===== src/rtl/wrr_arbiter.sv =====
// Weighted round-robin arbiter: one registered one-hot grant held for up to
// each requester's weight, rotating with zero-bubble handover.
module wrr_arbiter #(
  parameter int N  = 4,
  parameter int WW = 4,
  parameter int IW = 2
) (
  input  logic            clk,
  input  logic            rst,
  input  logic [N-1:0]    req,
  input  logic [N*WW-1:0] weight,
  output logic [N-1:0]    grant,
  output logic            grant_valid,
  output logic [IW-1:0]   grant_id,
  output logic            grant_last
);

  localparam logic [0:0] IDLE = 1'b0;
  localparam logic [0:0] BUSY = 1'b1;

  logic [0:0]    r_state;
  logic [IW-1:0] r_ptr;
  logic [WW-1:0] r_cnt;
  logic [N-1:0]  r_grant;
  logic [IW-1:0] r_grantId;
  logic          r_grantValid;

  logic          w_release;
  logic [IW-1:0] w_nextPtr;
  logic [IW-1:0] w_searchBase;
  logic          w_found;
  logic [IW-1:0] w_winner;
  logic [WW-1:0] w_winWeight;
  logic [WW-1:0] w_loadCnt;
  logic [N-1:0]  w_winOneHot;

  // On release the search already starts past the outgoing owner, so the
  // handover and the pointer advance happen on the same edge.
  assign w_release    = (r_state == BUSY) && (!req[r_grantId] || (r_cnt == WW'(1)));
  assign w_nextPtr    = (r_grantId == IW'(N-1)) ? '0 : r_grantId + 1'b1;
  assign w_searchBase = w_release ? w_nextPtr : r_ptr;

  always_comb begin
    w_found  = 1'b0;
    w_winner = '0;
    for (int k = 0; k < N; k++) begin
      if (!w_found && req[(int'(w_searchBase) + k) % N]) begin
        w_found  = 1'b1;
        w_winner = IW'((int'(w_searchBase) + k) % N);
      end
    end
  end

  // A zero weight still earns a single cycle of service.
  assign w_winWeight = weight[int'(w_winner)*WW +: WW];
  assign w_loadCnt   = (w_winWeight == '0) ? WW'(1) : w_winWeight;
  assign w_winOneHot = N'(1) << w_winner;

  always_ff @(posedge clk or negedge rst) begin
    if (!rst) begin
      r_state      <= IDLE;
      r_ptr        <= '0;
      r_cnt        <= '0;
      r_grant      <= '0;
      r_grantId    <= '0;
      r_grantValid <= 1'b0;
    end else begin
      case (r_state)
        IDLE: begin
          if (w_found) begin
            r_grant      <= w_winOneHot;
            r_grantId    <= w_winner;
            r_grantValid <= 1'b1;
            r_cnt        <= w_loadCnt;
            r_state      <= BUSY;
          end
        end
        BUSY: begin
          if (w_release) begin
            r_ptr <= w_nextPtr;
            if (w_found) begin
              r_grant      <= w_winOneHot;
              r_grantId    <= w_winner;
              r_grantValid <= 1'b1;
              r_cnt        <= w_loadCnt;
            end else begin
              r_grant      <= '0;
              r_grantId    <= '0;
              r_grantValid <= 1'b0;
              r_cnt        <= '0;
              r_state      <= IDLE;
            end
          end else begin
            r_cnt <= r_cnt - 1'b1;
          end
        end
        default: r_state <= IDLE;
      endcase
    end
  end

  assign grant       = r_grant;
  assign grant_valid = r_grantValid;
  assign grant_id    = r_grantId;
  assign grant_last  = (r_state == BUSY) && (r_cnt == WW'(1));

endmodule


===== config.mk =====
export PLATFORM = ihp-sg13g2
export DESIGN_NAME = wrr_arbiter
export DESIGN_NICKNAME = d
export VERILOG_FILES = /design/src/rtl/wrr_arbiter.sv
export SDC_FILE = /design/constraint.sdc
export NUM_CORES = 1
export LEC_CHECK = 0
export BUFFER_PORTS_ARGS = -buffer_cell sg13g2_buf_2
export CAP_MARGIN = 20
export CORE_MARGIN = 24
export CORE_UTILIZATION = 40
export DETAILED_ROUTE_END_ITERATION = 12
export GPL_TIMING_DRIVEN = 1
export HOLD_SLACK_MARGIN = 0.06
export PLACE_DENSITY = 0.63
export SLEW_MARGIN = 20
export SYNTH_ARGS = -nofsm -noshare
export SYNTH_HDL_FRONTEND = slang
export SYNTH_SLANG_ARGS = --single-unit

===== constraint.sdc =====
create_clock -name clk -period 2.25 [get_ports clk]
set_clock_uncertainty 0.1 [all_clocks]
set_input_delay 0.1125 -clock clk [delete_from_list [all_inputs] [get_ports clk]]
set_output_delay 0.1125 -clock clk [all_outputs]
set_load 0.02 [all_outputs]

==> results of run 1 <==
report_power, final:
group	switching (mW)	internal, mW	total (mW)
Sequential	0.0563	0.483	0.539
Clock	0.0495	0.0492	0.0988
Combinational	0.458	0.390	0.848
Total	0.564	0.922	1.49
stage by stage:
stage / power, mW / hold slack, ns / instances
global route: 1.605 / 0.2014 / 193
finish: 1.486 / 0.1866 / 193
global placement: 1.314 / 0.1731 / 181
CTS: 1.438 / 0.1900 / 185
detailed placement: 1.336 / 0.1759 / 181
floorplan: 1.153 / 0.1095 / 150
area by class of cell:
| type | instances | area share (%) |
|---|---|---|
| clock buffers | 3 | 1.802 |
| flip-flops and latches | 14 | 28.38 |
| inverters | 17 | 3.829 |
| repair buffers | 47 | 17.12 |
| multi-input cells | 112 | 48.87 |
sequential cells by signal, summed over array words and instances, names as in the netlist:
signal,flops
grant,4
r_cnt,4
grant_id,2
r_ptr,2
grant_valid,1
r_state,1
cell families (layout without fill, tap and decap cells):
group / count (synthesis) / count (layout)
simple gates: 60 / 60
buf+inv: 24 / 67
flops: 14 / 14
compound gates: 41 / 41
xor+xnor: 3 / 3
mux: 8 / 8
worst reg2reg max path, stage by stage, from the launching register on:
cell,delay (ns)
sg13g2_dfrbpq_1,0.25
sg13g2_mux2_2,0.22
sg13g2_nor3_2,0.13
sg13g2_or3_1,0.14
sg13g2_mux2_2,0.20
sg13g2_mux2_1,0.21
sg13g2_or2_2,0.14
sg13g2_mux2_1,0.16
sg13g2_mux2_1,0.13
sg13g2_a221oi_1,0.16
sg13g2_nand3_1,0.08
what timing repair did:
action / CTS / global route
setup buffers: 0 / 8
hold buffers: 1 / 0
endpoints found under the setup margin: 0 / 6
hold endpoints to repair: 3 / 0
resized for setup: 0 / 2
Yosys cell counts, drive strengths merged:
library cell  count
a22oi             8
nand2b            3
a221oi            2
or2               2
and3              1
o21ai            20
nor4              2
a21oi             8
or3               7
nand3b            5
nand2             9
nor2b             1
xor2              2
inv              17
nor2             10
nand3             8
buf               7
nor3              6
mux2              8
dfrbpq           14
xnor2             1
a21o              3
and2              6
worst max path at each step:
stage | startpoint | end | depth (start not counted)
2_1_floorplan | grant_id[1] | r_cnt[0] | 11
3_3_place_gp | grant_id[1] | r_cnt[0] | 10
3_5_place_dp | grant_id[1] | r_cnt[0] | 10
4_1_cts | grant_id[1] | r_cnt[0] | 10
5_1_grt | r_cnt[0] | r_cnt[0] | 11
6_report | grant_id[1] | r_cnt[0] | 10
routing by layer:
layer	routed length, microns	vias up	global-route usage (%)
Metal1	-	624	-
Metal4	143	0	0.2346
Metal3	1885	34	6.712
Metal5	0	-	0
Metal2	2535	532	11.60
==> impl_summary.txt, run 1 <==
----------------------------------------------------
[Logic synthesis]
  #FFs+latches synth ... 14
  Netlist area before placement ... 0.002018 sq mm
  Combinational family with the most area after synthesis ... simple AND/OR/NAND/NOR gates
  Top area cells in the synthesized netlist ... sg13g2_dfrbpq_1 34%, sg13g2_o21ai_1 9.0%, sg13g2_mux2_1 5.4%, sg13g2_inv_1 4.6%, sg13g2_or3_1 4.4%
  Synth Instances ... 150
  Mean post-synth cell area ... 13.45 sq um
  Number of library cell types mapped by synthesis ... 28
  Synthesis Warnings ... 1
  Xor-xnor portion of the synthesized cell area ... 2.159%
  Multiplexer fraction of the synthesized cell area ... 7.375%
  Proportion of netlist area held by the largest area contributor ... 34.00%
  Share of the synthesized area in compound gates (AO/OA/AOI/OAI) ... 20.22%
  Area fraction in and, or, nand and nor cells after synthesis ... 28.69%
  Top cell type by total area after synthesis ... sg13g2_dfrbpq_1
  Syn nets ... 172
  Sequential cell area fraction in the yosys report ... 34.00%

[Worst hold path]
  Hold worst-path end ... grant[1]
  Hold Path Origin ... grant[1]
  Hold Path Depth ... 2
  Hold WC Path Type ... flop to flop

[Timing]
  Setup TNS ... 0 ns
  Final hold viol count ... 0
  Time the worst path needs with I/O delays and setup ... 2.037 ns
  Setup-failing EPs final ... 0
  Measured slew at the worst slew-check pin ... 0.3007 ns
  PnR worst setup slack ... 0.2126 ns
  Setup repair after global routing missed its margin ... false
  Highest achievable clock rate ... 490.8 MHz
  Max-slew violation count ... 0
  Slew Limit Headroom ... 88.01%
  Final critical-path share of the clock period ... 90.55%
  Number of max-fanout violations in the final report ... 0

[Flow run]
  Number of max-cap violations ... 0

[Floorplan]
  Die Area ... 0.01417 sq mm
  Initial core utilization ... 42.03%
  Tapcells inserted ... 0
  Number of placed I/O pins ... 30
  Placeable core area ... 0.004801 sq mm
  X dimension of the die ... 119.0 microns
  Overall die height ... 119.0 microns
  Number of standard-cell rows in the floorplan ... 18

[Worst setup path]
  CP top delay family ... multiplexers
  Count of cells along the worst register-to-register path ... 10
  Reg-to-reg setup timing slack ... 0.21 ns
  Critical Path Max Stage Delay ... 0.25 ns
  Cell with the largest stage delay on the worst path ... sg13g2_dfrbpq_1
  Maximum fanout encountered on the critical timing path ... 7
  Critical Path Source Type ... flop
  Crit end category ... flop
  Critical path's most frequent cell ... sg13g2_mux2_1
  CP bufs+invs ... 0
  Worst reg2reg path endpoint ... r_cnt[0]
  Critical R2R Launch ... grant_id[1]
  Data arrival, critical path ... 1.99 ns
  Required time of the worst setup path ... 2.20 ns
  Class of the most critical setup path ... flop to flop
  Cell-by-cell trace of the critical path ... mux2_2 -> nor3_2 -> or3_1 -> mux2_2 -> mux2_1 -> or2_2 -> mux2_1 -> mux2_1 -> a221oi_1 -> nand3_1

[Finish]
  Storage element area ... 685.8 sq um
  Area taken by multi-input logic gates ... 0.001181 sq mm
  Number of nets at the end of the flow ... 217
  Diode count ... 0
  Most frequent cells in the layout ... 31 x sg13g2_buf_2, 20 x sg13g2_o21ai_1, 17 x sg13g2_inv_1, 14 x sg13g2_dfrbpq_1, 14 x sg13g2_buf_1
  Final Core Density ... 50.34%
  Most frequent standard cell in the layout excluding fill and tap cells ... sg13g2_buf_2
  Area of all placed cells without fillers ... 0.002417 sq mm
  Area growth from synthesis to final layout ... 19.78%
  Fill cell count ... 310
  Fraction of layout cells with a size suffix above 1 ... 21.24%

[Routing]
  Number of detailed-routing iterations run before antenna repair ... 4
  Total wire length ... 4564 microns
  Mean number of vias per cell ... 6.166
  First-iteration detailed-routing DRC count ... 82
  DRT antenna net count ... 0
  Total vias in the final route ... 1190
  Post-route DRC violation count ... 0
  Wire length per cell ... 23.65 microns

[Clocking]
  TritonCTS clock tree ... done
  Cell at the root of the clock tree ... sg13g2_buf_4
  Total number of clock tree sinks ... 14
  Total CTS buffers ... 3
  Clock edge transition at the registers on the reported setup and hold paths ... 0.05 ns
  Later-pin clock latency in the skew report ... 0.17 ns
  Buffer depth of the longest clock path ... 2
  H-tree levels ... 1

[Pwr]
  Static Leak ... 156.1 nW
  Power per Cell Area ... 614.9 mW/mm^2
  Worst-case vdd ir drop ... 0.003758 V

[GRT]
  Largest net degree at the start of global routing ... 9
  Initial antenna violation count ... 0
  Global route total overflow ... 0
  Global-route total usage across every layer ... 4.479%
  Global-route wire length before repair ... 7264 microns
  Via count of the first global-routing pass ... 1231

[Place]
  Placement Cell Area ... 0.002286 sq mm
  Final estimated routing congestion in global placement ... 0.5118
  HPWL after detailed placement ... 3705 microns
  Pre-CTS WS ... 0.04026 ns
  IO Port Bufs ... 29

[Outcome]
  Status ... finished clean

----------------------------------------------------
Note: power is estimated with default switching activity, not from simulation.
==> run 2, diff against run 1 <==
Settings changed: CORE_MARGIN 24 to 18, REMOVE_ABC_BUFFERS set to 1.
==> run 2 against run 1 <==
Against the previous run:
- critical path depth unchanged
- final cell count fell by 3.6%
- sequential cell count unchanged
- utilization shrank 1.2 points
- clock power rose by 0.6%
- wire length decreased by 2.2%
- global-route usage grew 1.2 points
- largest power group unchanged
==> impl_summary.txt, run 2 (same netlist as run 1, synthesis figures left out) <==
----------------------------------------------------
[Outcome]
  Status ... finished clean

[GRT]
  Global route total overflow ... 0 (unchanged)
  Initial antenna violation count ... 0 (unchanged)
  Via count of the first global-routing pass ... 1155 (-6.2%)
  Global-route wire length before repair ... 7293 microns (+0.40%)
  Global-route total usage across every layer ... 5.711% (+1.2 points)
  Largest net degree at the start of global routing ... 9 (unchanged)

[Routing]
  Wire length per cell ... 24.01 microns (+1.5%)
  First-iteration detailed-routing DRC count ... 60 (-27%)
  Post-route DRC violation count ... 0 (unchanged)
  Mean number of vias per cell ... 6.091 (-1.2%)
  Metal4 WL post-DR ... 175 microns (+22%)
  DR WL Metal3 ... 1810 microns (-4.0%)
  Total wire length ... 4465 microns (-2.2%)
  Number of detailed-routing iterations run before antenna repair ... 4 (unchanged)
  Total vias in the final route ... 1133 (-4.8%)
  Detailed-routing wirelength on Metal2 ... 2479 microns (-2.2%)
  DRT antenna net count ... 0 (unchanged)

[Place]
  Pre-CTS WS ... 0.07216 ns (+0.03190 ns)
  Final estimated routing congestion in global placement ... 0.5514 (+7.7%)
  Dpl cells ... 180 (-0.55%)
  HPWL after detailed placement ... 3675 microns (-0.82%)
  IO Port Bufs ... 29 (unchanged)

[Pwr]
  Relative contribution of sequential cells to total power ... 36.9% (+0.6 points)
  Static Leak ... 162.3 nW (+3.9%)
  P_int ... 910.5 uW (-1.3%)
  Proportion of total power due to net switching ... 38.00% (+0.059 points)
  Portion of total power attributed to combinational logic ... 56.3% (-0.8 points)
  Switching power ... 558.2 uW (-1.0%)
  Worst-case vdd ir drop ... 0.008154 V (+120%)
  Power per Cell Area ... 622.8 mW/mm^2 (+1.3%)
  Fraction of power consumed by the clock network ... 6.8% (about the same)

[Timing]
  Number of max-fanout violations in the final report ... 0 (unchanged)
  Time the worst path needs with I/O delays and setup ... 2.072 ns (+0.03426 ns)
  PnR worst setup slack ... 0.1783 ns (-0.03426 ns)
  Highest achievable clock rate ... 482.7 MHz (-1.7%)
  Setup TNS ... 0 ns (unchanged)
  Slew Limit Headroom ... 89.40% (+1.4 points)
  Setup-failing EPs final ... 0 (unchanged)
  Final hold viol count ... 0 (unchanged)
  Max-slew violation count ... 0 (unchanged)
  Measured slew at the worst slew-check pin ... 0.2658 ns (-0.03487 ns)
  Final critical-path share of the clock period ... 92.08% (+1.5 points)
  Setup repair after global routing missed its margin ... false

[Finish]
  Number of nets at the end of the flow ... 210 (-3.2%)
  Storage element area ... 687.7 sq um (+0.26%)
  Final instance count without filler cells ... 186 (-3.6%)
  Most frequent cells in the layout ... 30 x sg13g2_buf_2, 20 x sg13g2_o21ai_1, 17 x sg13g2_inv_1, 13 x sg13g2_dfrbpq_1
  Fraction of layout cells with a size suffix above 1 ... 22.58% (+1.3 points)
  Area taken by multi-input logic gates ... 0.001183 sq mm (+0.15%)
  Diode count ... 0 (unchanged)
  Fill cell count ... 304 (-1.9%)
  Most frequent standard cell in the layout excluding fill and tap cells ... sg13g2_buf_2
  Area growth from synthesis to final layout ... 16.91%

[Floorplan]
  Tapcells inserted ... 0 (unchanged)
  Placeable core area ... 0.004801 sq mm (unchanged)
  Initial core utilization ... 42.03% (unchanged)
  Number of placed I/O pins ... 30 (unchanged)
  X dimension of the die ... 107.0 microns (-10%)
  Die Area ... 0.01145 sq mm (-19%)
  Number of standard-cell rows in the floorplan ... 18 (unchanged)
  Overall die height ... 107.0 microns (-10%)

[Worst setup path]
  CP top delay family ... multiplexers
  Worst setup path start ... grant_id[1]
  Crit end category ... flop
  Data arrival, critical path ... 2.02 ns (+0.03 ns)
  Class of the most critical setup path ... flop to flop
  Cell with the largest stage delay on the worst path ... sg13g2_dfrbpq_2
  Critical R2R Launch ... grant_id[1]
  Required time of the worst setup path ... 2.20 ns (about the same)
  Cell-by-cell trace of the critical path ... mux2_2 -> nor3_2 -> or3_1 -> mux2_2 -> mux2_2 -> or2_2 -> mux2_1 -> mux2_1 -> a221oi_1 -> nand3_1
  Critical path's most frequent cell ... sg13g2_mux2_2
  Critical Path Max Stage Delay ... 0.23 ns (-0.02 ns)
  Maximum fanout encountered on the critical timing path ... 7 (unchanged)
  CP bufs+invs ... 0 (unchanged)
  Critical Path Source Type ... flop

[Worst hold path]
  Hold WC Path Type ... input pin to async pin

[Clocking]
  Later-pin clock latency in the skew report ... 0.17 ns (about the same)
  H-tree levels ... 1 (unchanged)
  Total number of clock tree sinks ... 14 (unchanged)
  TritonCTS clock tree ... done
  Hold-fix buffer count after cts ... 0 (-1)
  Buffer depth of the longest clock path ... 2 (unchanged)
  Clock edge transition at the registers on the reported setup and hold paths ... 0.05 ns (about the same)
  Total CTS buffers ... 3 (unchanged)
  Cell at the root of the clock tree ... sg13g2_buf_4

[Flow run]
  Number of max-cap violations ... 0 (unchanged)

----------------------------------------------------
[run 2: cell count changes in the layout (fill, tap and decap cells not counted)]
cell,before,now
sg13g2_buf_1,14,9
sg13g2_buf_2,31,30
sg13g2_dfrbpq_1,14,13
sg13g2_dfrbpq_2,0,1
sg13g2_dlygate4sd3_1,1,0
sg13g2_mux2_1,6,5
sg13g2_mux2_2,2,3
[run 2: power by group through the flow]
stage | sequential, mW | combinational (mW) | clock, mW
finish | 0.542 | 0.827 | 0.0994
global route | 0.552 | 0.932 | 0.113
floorplan | 0.556 | 0.566 | 0
CTS | 0.541 | 0.790 | 0.103
detailed placement | 0.546 | 0.787 | 0
global placement | 0.540 | 0.777 | 0
[run 2: worst paths after layout]
path	endpoint	slack, ns	depth (start not counted)
min in group clk	grant[1]	0.19	2
min reg2reg	grant[1]	0.19	2
max	r_cnt[0]	0.18	10
max reg2reg	r_cnt[0]	0.18	10
min	grant_id[1]	0.07	1
max in group asynchronous	r_ptr[0]	1.67	2
[run 2: what timing repair did]
item                                    CTS  global route
setup buffers                             0             3
endpoints found under the setup margin    0             5
gates resized for setup                   0             4
[run 2: routing by layer]
layer	track usage (%)	part of all wire, %	vias up
Metal3	8.663	41	39
Metal4	0.2159	3.9	0
Metal5	0	0	-
Metal2	14.72	56	486
Metal1	-	-	608
[run 2: metrics by stage]
step / hold WS, ns / total power, mW / util [%] / cell area (sq um)
global placement: 0.1765 / 1.317 / 47.47 / 2279
CTS: 0.07257 / 1.434 / 48.37 / 2322
finish: 0.07295 / 1.469 / 49.13 / 2359
global route: 0.07169 / 1.597 / 49.13 / 2359
floorplan: 0.1095 / 1.122 / - / 1958
detailed placement: 0.1783 / 1.333 / 47.47 / 2279
[run 2: layout make-up]
| type | instances | share of cell area (%) |
|---|---|---|
| timing repair buffer | 40 | 14.92 |
| clock buffer | 3 | 1.846 |
| multi-input combinational | 112 | 50.15 |
| inverter | 17 | 3.923 |
| sequential | 14 | 29.15 |
[run 2: worst reg2reg max path: stages (launching register included)]
cell and delay, ns:
sg13g2_dfrbpq_2 0.23, sg13g2_mux2_2 0.20, sg13g2_nor3_2 0.12, sg13g2_or3_1 0.17
sg13g2_mux2_2 0.22, sg13g2_mux2_2 0.19, sg13g2_or2_2 0.20, sg13g2_mux2_1 0.14
sg13g2_mux2_1 0.13, sg13g2_a221oi_1 0.17, sg13g2_nand3_1 0.08
==> run 3, diff against run 2 <==
Settings changed: PLACE_DENSITY 0.63 to not set, PLACE_DENSITY_LB_ADDON set to 0.25, SKIP_CTS_REPAIR_TIMING set to 1.
==> run 3 against run 2 <==
Against the previous run:
- die area did not move
- via count rose by 3.1%
- first-iteration DRC count increased by 40%
- combinational power grew 3.0%
- clock power grew 0.4%
- non-clock buffer count up 2
- hold slack got worse by 0.0081 ns
- fmax fell by 2.0%
- sequential power is essentially flat
==> impl_summary.txt, run 3 (same netlist as run 1, synthesis figures left out) <==
----------------------------------------------------
[Worst hold path]
  Hold WC Path Type ... input pin to async pin

[Worst setup path]
  Worst reg2reg path endpoint ... r_cnt[0]
  Required time of the worst setup path ... 2.20 ns (about the same)
  Reg-to-reg setup timing slack ... 0.14 ns (-0.04 ns)
  Class of the most critical setup path ... flop to flop
  Count of cells along the worst register-to-register path ... 10 (unchanged)
  Critical Path Max Stage Delay ... 0.26 ns (+0.03 ns)
  Critical R2R Launch ... grant_id[1]
  Cell with the largest stage delay on the worst path ... sg13g2_dfrbpq_1
  Maximum fanout encountered on the critical timing path ... 7 (unchanged)
  Data arrival, critical path ... 2.06 ns (+0.04 ns)
  Crit end category ... flop
  Critical path's most frequent cell ... sg13g2_mux2_1
  CP bufs+invs ... 0 (unchanged)
  CP top delay family ... multiplexers
  Cell-by-cell trace of the critical path ... mux2_1 -> nor3_2 -> or3_1 -> mux2_2 -> mux2_2 -> or2_2 -> mux2_1 -> mux2_1 -> a221oi_1 -> nand3_1
  Critical Path Source Type ... flop

[Floorplan]
  Number of standard-cell rows in the floorplan ... 18 (unchanged)
  Die Area ... 0.01145 sq mm (unchanged)
  X dimension of the die ... 107.0 microns (unchanged)
  Number of placed I/O pins ... 30 (unchanged)
  Tapcells inserted ... 0 (unchanged)
  Overall die height ... 107.0 microns (unchanged)
  Initial core utilization ... 42.03% (unchanged)
  Placeable core area ... 0.004801 sq mm (unchanged)

[Pwr]
  Power per Cell Area ... 628.4 mW/mm^2 (+0.91%)
  Fraction of power consumed by the clock network ... 6.7% (about the same)
  Static Leak ... 159.8 nW (-1.5%)
  Proportion of total power due to net switching ... 38.34% (+0.34 points)
  Switching power ... 572.2 uW (+2.5%)
  P_int ... 920.1 uW (+1.1%)
  Worst-case vdd ir drop ... 0.006333 V (-22%)
  Relative contribution of sequential cells to total power ... 36.2% (-0.7 points)
  Portion of total power attributed to combinational logic ... 57.1% (+0.8 points)

[Flow run]
  Number of max-cap violations ... 0 (unchanged)

[Finish]
  Most frequent cells in the layout ... 31 x sg13g2_buf_2, 20 x sg13g2_o21ai_1, 17 x sg13g2_inv_1, 13 x sg13g2_dfrbpq_1, 10 x sg13g2_buf_1
  Final instance count without filler cells ... 188 (+1.1%)
  Area growth from synthesis to final layout ... 17.72%
  Number of nets at the end of the flow ... 212 (+0.95%)
  Diode count ... 0 (unchanged)
  Most frequent standard cell in the layout excluding fill and tap cells ... sg13g2_buf_2
  Fraction of layout cells with a size suffix above 1 ... 22.87% (+0.29 points)

[Timing]
  Final hold viol count ... 0 (unchanged)
  Setup repair after global routing missed its margin ... false
  Measured slew at the worst slew-check pin ... 0.3364 ns (+0.07056 ns)
  Number of max-fanout violations in the final report ... 0 (unchanged)
  Highest achievable clock rate ... 473.2 MHz (-2.0%)
  Time the worst path needs with I/O delays and setup ... 2.113 ns (+0.04175 ns)
  Setup TNS ... 0 ns (unchanged)
  Setup-failing EPs final ... 0 (unchanged)
  Slew Limit Headroom ... 86.58% (-2.8 points)
  Max-slew violation count ... 0 (unchanged)
  Final critical-path share of the clock period ... 93.93% (+1.9 points)

[Clocking]
  Clock edge transition at the registers on the reported setup and hold paths ... 0.05 ns (about the same)
  Later-pin clock latency in the skew report ... 0.18 ns (about the same)
  TritonCTS clock tree ... done
  H-tree levels ... 1 (unchanged)
  Total number of clock tree sinks ... 14 (unchanged)
  Cell at the root of the clock tree ... sg13g2_buf_4
  Total CTS buffers ... 3 (unchanged)
  Buffer depth of the longest clock path ... 2 (unchanged)

[GRT]
  Initial antenna violation count ... 0 (unchanged)
  Global-route total usage across every layer ... 5.524% (-0.19 points)
  Largest net degree at the start of global routing ... 9 (unchanged)
  Via count of the first global-routing pass ... 1183 (+2.4%)
  Global route total overflow ... 0 (unchanged)
  Global-route wire length before repair ... 6991 microns (-4.1%)

[Routing]
  First-iteration detailed-routing DRC count ... 84 (+40%)
  Post-route DRC violation count ... 0 (unchanged)
  DR WL Metal3 ... 1831 microns (+1.2%)
  Detailed-routing wirelength on Metal2 ... 2536 microns (+2.3%)
  Total vias in the final route ... 1168 (+3.1%)
  Mean number of vias per cell ... 6.213 (+2.0%)
  Metal4 WL post-DR ... 113 microns (-35%)
  DRT antenna net count ... 0 (unchanged)
  Number of detailed-routing iterations run before antenna repair ... 4 (unchanged)
  Total wire length ... 4482 microns (+0.38%)
  Wire length per cell ... 23.84 microns (-0.69%)

[Place]
  HPWL after detailed placement ... 3599 microns (-2.1%)
  Dpl cells ... 180 (unchanged)
  Final estimated routing congestion in global placement ... 0.5239 (-5.0%)
  IO Port Bufs ... 29 (unchanged)

[Outcome]
  Status ... finished clean

----------------------------------------------------
==> run 3: layout make-up <==
class | count | area [sq um]
multi-input cells | 112 | 1183
repair buffers | 42 | 368.3
flip-flops and latches | 14 | 687.7
fillers | 306 | 2426
clock buffers | 3 | 43.55
inverters | 17 | 92.53
==> run 3: how the worst max path moves through the flow <==
stage | startpoint | cells past startpoint | end
2_1_floorplan | r_state | 10 | r_cnt[0]
5_1_grt | grant_id[1] | 11 | r_cnt[0]
6_report | grant_id[1] | 10 | r_cnt[0]
3_3_place_gp | grant_id[1] | 10 | r_cnt[0]
4_1_cts | grant_id[1] | 10 | r_cnt[0]
3_5_place_dp | grant_id[1] | 10 | r_cnt[0]
==> run 3: layer usage <==
metal / share of wire, % / up-vias / track usage [%]
Metal1: - / 610 / -
Metal2: 57 / 523 / 14.12
Metal3: 41 / 35 / 8.630
Metal4: 2.5 / 0 / 0
Metal5: 0 / - / 0
==> run 3: through the flow <==
step	total power [mW]	utilization, %	instance area (sq um)	hold WS [ns]	setup slack [ns]
final	1.493	49.47	2375	0.06486	0.1365
after global routing	1.598	49.47	2375	0.06717	0.008028
after CTS	1.441	48.37	2322	0.06519	0.02946
after detailed placement	1.336	47.47	2279	0.1833	0.05117
after global placement	1.312	47.47	2279	0.1752	0.1531
after floorplan	1.122	-	1958	0.1095	0.08395
==> run 3: power by group through the flow <==
stage | sequential (mW) | clock, mW | combinational [mW]
floorplan | 0.556 | 0 | 0.566
global placement | 0.540 | 0 | 0.772
detailed placement | 0.544 | 0 | 0.793
CTS | 0.539 | 0.103 | 0.799
global route | 0.553 | 0.111 | 0.934
finish | 0.541 | 0.0998 | 0.852
==> run 3: worst reg2reg max path, stage delays in order, from the launching register on <==
cell and delay (ns):
sg13g2_dfrbpq_1 0.26, sg13g2_mux2_1 0.20, sg13g2_nor3_2 0.14, sg13g2_or3_1 0.16
sg13g2_mux2_2 0.22, sg13g2_mux2_2 0.19, sg13g2_or2_2 0.20, sg13g2_mux2_1 0.14
sg13g2_mux2_1 0.13, sg13g2_a221oi_1 0.16, sg13g2_nand3_1 0.10
